[src/rtl/mdu_req_arbiter.sv]
// mdu_req_arbiter
//   Shares one multiply/divide unit between two requesters (r0, r1).
//   Requests are granted round-robin, one operation is in flight at a time,
//   and the result is held in a local buffer until the owner consumes it.
//   Divide opcodes (funct3[2]=1) never reach the MDU; they get an immediate
//   error response. A watchdog returns an error if the MDU stops responding.
//
// Ports
//   clk, rst                        clock, synchronous active-high reset
//   rN_req_valid/ready/funct3/in_*  request channel per requester
//   rN_rsp_valid/ready/data/err     response channel per requester
//   mdu_in_valid/funct3/in_1/in_2   issue interface to the MDU
//   mdu_out/out_valid/busy          MDU result and backpressure
//   mdu_cpu_busy                    asserted while a result waits for pickup
//   timeout_flag                    sticky watchdog-fired indicator
module mdu_req_arbiter #(
    parameter int XLEN    = 32,
    parameter int TIMEOUT = 64
) (
    input  logic            clk,
    input  logic            rst,
    input  logic            r0_req_valid,
    output logic            r0_req_ready,
    input  logic [2:0]      r0_funct3,
    input  logic [XLEN-1:0] r0_in_1,
    input  logic [XLEN-1:0] r0_in_2,
    output logic            r0_rsp_valid,
    input  logic            r0_rsp_ready,
    output logic [XLEN-1:0] r0_rsp_data,
    output logic            r0_rsp_err,
    input  logic            r1_req_valid,
    output logic            r1_req_ready,
    input  logic [2:0]      r1_funct3,
    input  logic [XLEN-1:0] r1_in_1,
    input  logic [XLEN-1:0] r1_in_2,
    output logic            r1_rsp_valid,
    input  logic            r1_rsp_ready,
    output logic [XLEN-1:0] r1_rsp_data,
    output logic            r1_rsp_err,
    output logic            mdu_in_valid,
    output logic [2:0]      mdu_funct3,
    output logic [XLEN-1:0] mdu_in_1,
    output logic [XLEN-1:0] mdu_in_2,
    output logic            mdu_cpu_busy,
    input  logic [XLEN-1:0] mdu_out,
    input  logic            mdu_out_valid,
    input  logic            mdu_busy,
    output logic            timeout_flag
);

    localparam int CW = $clog2(TIMEOUT) + 1;

    typedef enum logic [1:0] {IDLE, ISSUE, WAIT, RESP} state_t;

    state_t          state, state_nxt;
    logic            owner, last_grant;
    logic [2:0]      funct3_q;
    logic [XLEN-1:0] in1_q, in2_q, data_q;
    logic            err_q;
    logic [CW-1:0]   cnt;

    // Round-robin pick: on contention the requester not served last wins;
    // otherwise whichever one is valid (don't-care when neither is).
    logic            any_req, gnt_sel;
    logic [2:0]      sel_f3;
    logic [XLEN-1:0] sel_in1, sel_in2;
    logic            cnt_hit, own_rsp_ready;

    assign any_req       = r0_req_valid | r1_req_valid;
    assign gnt_sel       = (r0_req_valid & r1_req_valid) ? ~last_grant : r1_req_valid;
    assign sel_f3        = gnt_sel ? r1_funct3 : r0_funct3;
    assign sel_in1       = gnt_sel ? r1_in_1 : r0_in_1;
    assign sel_in2       = gnt_sel ? r1_in_2 : r0_in_2;
    assign cnt_hit       = (cnt == CW'(TIMEOUT - 1));
    assign own_rsp_ready = owner ? r1_rsp_ready : r0_rsp_ready;

    assign mdu_funct3 = funct3_q;
    assign mdu_in_1   = in1_q;
    assign mdu_in_2   = in2_q;

    always_ff @(posedge clk) begin
        if (rst) state <= IDLE;
        else     state <= state_nxt;
    end

    always_comb begin
        state_nxt    = state;
        r0_req_ready = 1'b0;
        r1_req_ready = 1'b0;
        r0_rsp_valid = 1'b0;
        r1_rsp_valid = 1'b0;
        r0_rsp_data  = '0;
        r1_rsp_data  = '0;
        r0_rsp_err   = 1'b0;
        r1_rsp_err   = 1'b0;
        mdu_in_valid = 1'b0;
        mdu_cpu_busy = 1'b0;
        case (state)
            IDLE: if (any_req) begin
                r0_req_ready = ~gnt_sel;
                r1_req_ready = gnt_sel;
                state_nxt    = sel_f3[2] ? RESP : ISSUE;
            end
            ISSUE: begin
                mdu_in_valid = 1'b1;
                if (!mdu_busy) state_nxt = WAIT;
            end
            // A result on the limit cycle still counts as a good result.
            WAIT: if (mdu_out_valid || cnt_hit) state_nxt = RESP;
            RESP: begin
                mdu_cpu_busy = 1'b1;
                if (owner) begin
                    r1_rsp_valid = 1'b1;
                    r1_rsp_data  = data_q;
                    r1_rsp_err   = err_q;
                end else begin
                    r0_rsp_valid = 1'b1;
                    r0_rsp_data  = data_q;
                    r0_rsp_err   = err_q;
                end
                if (own_rsp_ready) state_nxt = IDLE;
            end
            default: state_nxt = IDLE;
        endcase
    end

    always_ff @(posedge clk) begin
        if (rst) begin
            owner        <= 1'b0;
            last_grant   <= 1'b1;
            funct3_q     <= '0;
            in1_q        <= '0;
            in2_q        <= '0;
            data_q       <= '0;
            err_q        <= 1'b0;
            cnt          <= '0;
            timeout_flag <= 1'b0;
        end else begin
            case (state)
                IDLE: if (any_req) begin
                    owner    <= gnt_sel;
                    funct3_q <= sel_f3;
                    in1_q    <= sel_in1;
                    in2_q    <= sel_in2;
                    if (sel_f3[2]) begin
                        data_q <= '0;
                        err_q  <= 1'b1;
                    end
                end
                ISSUE: if (!mdu_busy) cnt <= '0;
                WAIT: begin
                    cnt <= cnt + CW'(1);
                    if (mdu_out_valid) begin
                        data_q <= mdu_out;
                        err_q  <= 1'b0;
                    end else if (cnt_hit) begin
                        data_q       <= '0;
                        err_q        <= 1'b1;
                        timeout_flag <= 1'b1;
                    end
                end
                RESP: if (own_rsp_ready) last_grant <= owner;
                default: ;
            endcase
        end
    end

endmodule

[config.mk]
export PLATFORM = ihp-sg13g2
export DESIGN_NAME = mdu_req_arbiter
export DESIGN_NICKNAME = d
export VERILOG_FILES = /design/src/rtl/mdu_req_arbiter.sv
export SDC_FILE = /design/constraint.sdc
export NUM_CORES = 1
export LEC_CHECK = 0
export ABC_CLOCK_PERIOD_IN_PS = 3130
export BUFFER_PORTS_ARGS = -buffer_cell sg13g2_buf_4
export CORE_MARGIN = 20
export CORE_UTILIZATION = 52
export CTS_CLUSTER_DIAMETER = 200
export DETAILED_ROUTE_END_ITERATION = 16
export MAX_ROUTING_LAYER = Metal4
export PLACE_DENSITY = 0.95
export RECOVER_POWER = 50
export SLEW_MARGIN = 20
export SYNTH_ARGS = -nofsm -noshare
export SYNTH_HDL_FRONTEND = slang
export SYNTH_SLANG_ARGS = --single-unit
export TNS_END_PERCENT = 10
[constraint.sdc]
create_clock -name clk -period 3.13 [get_ports clk]
set_clock_uncertainty 0.05 [all_clocks]
set_input_delay 0.4695 -clock clk [delete_from_list [all_inputs] [get_ports clk]]
set_output_delay 0.4695 -clock clk [all_outputs]
set_load 0.005 [all_outputs]
Yosys cells after proc, flatten, opt, wreduce, memory -nomap -nowiden --
Index checks and enable logic that the tools add are counted.
Word-level totals: input bits 174, output and inout bits 140, flip-flop bits (word level) 112
Cells by class: equality and inequality tests 10, mux-type cells 41, reduce and logical (&&, ||, !) cells 10, $add $sub $neg 1, bitwise gates (word level) 5
Operators by type and width (count):
- 2-to-1 mux 32 bit | 10
- case mux 32 bit (2 select lines) | 1
- 2-to-1 mux 1 bit | 20
- case mux 7 bit (2 select lines) | 1
- 2-to-1 mux 2 bit | 5
- != test 2 bit, second input constant | 5
- case mux 2 bit (4 select lines) | 1
- AND reduction 4 bit | 2
- adder 7 x 1 -> 7 bit, second input constant | 1
- equality test 7 x 6 -> 1 bit, second input constant | 1
- 2-to-1 mux 7 bit | 1
- AND reduction 2 bit | 3
- equality test 2 bit, second input constant | 2
- nonzero test 2 bit | 2
- 2-to-1 mux 3 bit | 1
- != test 3 bit, second input constant | 1
- NOT 1 bit | 3
- AND reduction 3 bit | 1
- equality test 2 x 1 -> 1 bit, second input constant | 1
- logical NOT 2 bit | 1
- case mux 1 bit (2 select lines) | 1
- bitwise AND 1 bit | 1
- logical OR 1 bit | 1
- bitwise OR 1 bit | 1

Depth between registers and ports, before layout --
word-level depth 6, gate-level depth with buffers 9, depth with buffers taken out 5

Least setup slack after synthesis --
OpenSTA, ideal clock, no wires.
path kind input-to-output, from input port r0_req_valid, to output port r1_req_ready, cell stages on the path 5, setup slack 1.659 ns, arrival time 0.952 ns, data required time 2.610 ns, path through nand2_1 -> nand2_1 -> nor3_1 -> buf_2 -> buf_1
Between the ends: word-level cells in the longest chain between the ends 4, elaborated cells between the ends (all ways) 5
RTL lines:
- start: declaration | line 22 | input logic r0_req_valid,
- bitwise AND 1 bit | line 70 | assign gnt_sel = (r0_req_valid & r1_req_valid) ? ~last_grant : r1_req_valid;
- 2-to-1 mux 1 bit | line 70
- 2-to-1 mux 1 bit (*) | line 99 | IDLE: if (any_req) begin
- 2-to-1 mux 1 bit (*) | line 98 | case (state)
- end: declaration | line 32 | output logic r1_req_ready,
Every way passes the cells marked *; elsewhere a longest branch is shown, timed or not.

Worst setup path in the final report --
from register state[1], to register in2_q[14] (netlist: mdu_in_2[14])
Between the ends: word-level cells in the longest chain between the ends 2
RTL lines:
- start: declaration | line 55 | state_t state, state_nxt;
- start signal: assignment | line 83 | else state <= state_nxt;
- logical NOT 2 bit | line 139 | case (state)
- AND reduction 2 bit (no source line)
- end signal: assignment | line 144 | in2_q <= sel_in2;
- end: declaration | line 58 | logic [XLEN-1:0] in1_q, in2_q, data_q;
Every way passes these cells. A chain may end at the register's enable or synchronous reset.

==> impl_metrics.tcl <==
set metrics [dict create \
    p_leak_nw 358 \
    synthXorXnorAreaFrac_pct 0.270 \
    status "finished, violations left" \
    failed_checks "fanout limit" \
    grt_max_degree 17 \
    yosys_warnings 1 \
    cp_max_fo 8 \
    cap_violations 0 \
    rsz0062_at_grt "no" \
    synth_seq_area_share_pct 51.0 \
    placed_cells 1102 \
    drive_gt1_share_pct 21.9 \
    cts_setup_buffers 0 \
    viasPerCell 5.93 \
    worstSetupStartpointType "flip-flop" \
    clkTransAtPathRegs_ns 0.03 \
    wl_per_cell_um 31.5 \
    synthDistinctLibCells 29 \
    period_needed_ns 2.17 \
    fin_hold_ws_ns 0.247 \
    worst_slew_pin_slew_ns 0.553 \
    rr_startpoint "state[1]" \
    reg2reg_to "mdu_in_2[14]" \
    cts_max_level 4 \
    hold_path_class "reg2reg" \
    synthMuxAreaShare_pct 0 \
    cts_sinks 112 \
    grt_pass1_wl_um 51500 \
    crit_required_ns 3.24 \
    fin_util_pct 82.9 \
    setup_viol 0 \
    period_share_pct 69.2 \
    hold_depth 2 \
    drtAntennaViolNets 0 \
    post_dp_cell_area_sq_um 15900 \
    r2r_slack_ns 0.96 \
    routed_wl_um 35200 \
    clockBufferDepth 2 \
    dp_slack_ns 0.999 \
    layout.cells.non_filler 1119 \
    n_tap_cell 0 \
    synth-compound-area-share_pct 20.0 \
    num_antenna_cells 0 \
    synth-simple-area-share_pct 21.3 \
    cp.depth 9 \
    grtUsageTotal_pct 19.2 \
    max_stage_delay_ns 0.37 \
    cts_buffers 17 \
    cts_resized 0 \
    initial_core_util_pct 53.6 \
    setup_ws_ns 0.962 \
    critPathCaptureType "flip-flop" \
    syn_area_sq_um 10800 \
    dieWidth_um 184 \
    die_h_um 184 \
    hp-start "data_q[19]" \
    dpl.hpwl_um 28100 \
    slew_headroom_pct 77.9 \
    path_common_cell "buf_1" \
    synth_comb_area_leader "simple AND/OR/NAND/NOR gates" \
    root_buffer "buf_8" \
    clk_latency_ns 0.29 \
    power.density_nw_per_um2 237 \
    vias 6631 \
    synthCells 663 \
    worst_ir_drop_vdd_mv 4.49 \
    pin_count 314 \
    crit_buf_inv 4 \
    final_nets 1295 \
    antenna_found_initial 0 \
    power.total_mw 3.95 \
    r2r_cells 9 \
    crit_slowest_cell "nor2b_1" \
    totalNegativeSetupSlack_ns 0 \
    fmax_ghz 0.461 \
    rows 37 \
    drc 0 \
    grt-ovfl-total 0 \
    crit_chain "buf_1 > nor2_1 > nand2b_1 > nor2b_1 > buf_1 > buf_1 > buf_1 > a22oi_1 > a21oi_1" \
    nFillCells 743 \
    ctsHoldBuffers 0 \
    drv_fanout 1 \
    design_area_sq_um 16600 \
    core_sq_um 20100 \
    cts_tree "built" \
    syn_avg_cell_area_sq_um 16.2 \
    area_growth_pct 54.8 \
    die_area_sq_um 33800 \
    crit_arrival_ns 2.28 \
    hold_violations 0 \
    drt_first_pass_iters 5 \
    io_buffers 313 \
    worst-setup-path-type "reg2reg" \
    gp_congestion 0.835 \
    grt_pass1_vias 6611 \
    critPathTopFamily "buffers and inverters" \
    drt_iter0_markers 539 \
    final_max_slew_viol_count 0 \
    min_to "data_q[19]" \
    ys_seq_elements 112 \
]
[cell usage after synthesis]
cell           number  share of area (%)
a21oi_1           145                 12
or2_1               2               0.17
o21ai_1             4               0.34
dlygate4sd2_1       1               0.14
nand2_1            71                4.8
dfrbpq_1          112                 51
nor2_1             13               0.88
nand2_2             1               0.10
inv_2               1              0.068
a221oi_1            4               0.54
nor2b_1             4               0.34
buf_16              1               0.42
xor2_1              1               0.14
nand3_1             3               0.25
inv_1               5               0.25
a22oi_1            68                6.9
and2_1             72                6.1
xnor2_1             1               0.14
and3_1             36                4.3
nand2b_1            7               0.59
buf_8               6                1.3
buf_1              28                1.9
buf_4              11                1.5
nor4_1              4               0.41
buf_2              21                1.8
nand3b_1            1               0.12
or3_1               1               0.12
tiehi               1              0.068
nor3_1             38                3.2
[placed cells by master, fill, tap and decap left out, types with 2 or more instances in the layout]
cell type      instances
and3_1                36
a21oi_1              145
nand2_1               71
o21ai_1                4
nand2b_1               7
dfrbpq_1             112
nor2_1                13
buf_4                227
inv_1                  6
buf_1                 90
nor4_1                 4
or2_1                  2
a22oi_1               68
nand3_1                3
dlygate4sd2_1         79
a221oi_1               4
nor3_1                38
nor2b_1                4
buf_16                16
and2_1                72
tiehi                112
[worst max path at each step]
stage                             from             end  slack, ns
after floorplan           r0_req_valid    r1_req_ready       1.66
after global placement    r1_req_valid    mdu_in_2[10]       1.14
after detailed placement  r1_req_valid    mdu_in_2[13]        1.0
after CTS                     state[1]  r0_rsp_data[9]       0.98
after global routing          state[1]    mdu_in_2[13]       0.78
final                         state[1]    mdu_in_2[14]       0.96
[cell type report]
type / instances / area, sq um / share of cell area, %
timing repair buffer: 396 / 5090 / 30.6
tie: 112 / 813 / 4.88
multi-input combinational: 476 / 4470 / 26.8
clock buffer: 17 / 749 / 4.50
sequential: 112 / 5490 / 33.0
inverter: 6 / 32.7 / 0.196
[logic make-up (layout without fill, tap and decap cells)]
kind of cell              count (synthesis)  in the layout
AOI/OAI and AO/OA                       221            221
buffers and inverters                    74            419
and+or+nand+nor                         253            253
other                                     1            112
xor gates and xnor gates                  2              2
DFF                                     112            112
[report_power, final]
group          internal, mW  total [mW]  switching [mW]
sequential             2.09        2.14          0.0473
combinational         0.315       0.640           0.325
clock                 0.765        1.17           0.407
[flip-flops by register name (all words and copies together), names as in the netlist]
name,cells
state,2
data_q,32
owner,1
err_q,1
last_grant,1
timeout_flag,1
mdu_in_1,32
mdu_in_2,32
cnt,7
mdu_funct3,3
[worst min-delay path: cells and delay by family (launching register included)]
kind             cells  cell delay (ns)
flip-flops           1             0.18
AND/OR/NAND/NOR      1             0.03
AO/OA/AOI/OAI        1             0.05
[metal layers]
layer	wire, um	GRT usage [%]	vias up	share of wire (%)
Metal2	17200	34.4	3127	49
Metal4	1820	0.551	0	5.2
Metal3	16200	21.8	274	46
Metal1	-	-	3230	-
Metal5	0	-	-	0
Note: power is estimated with default switching activity, not from simulation.
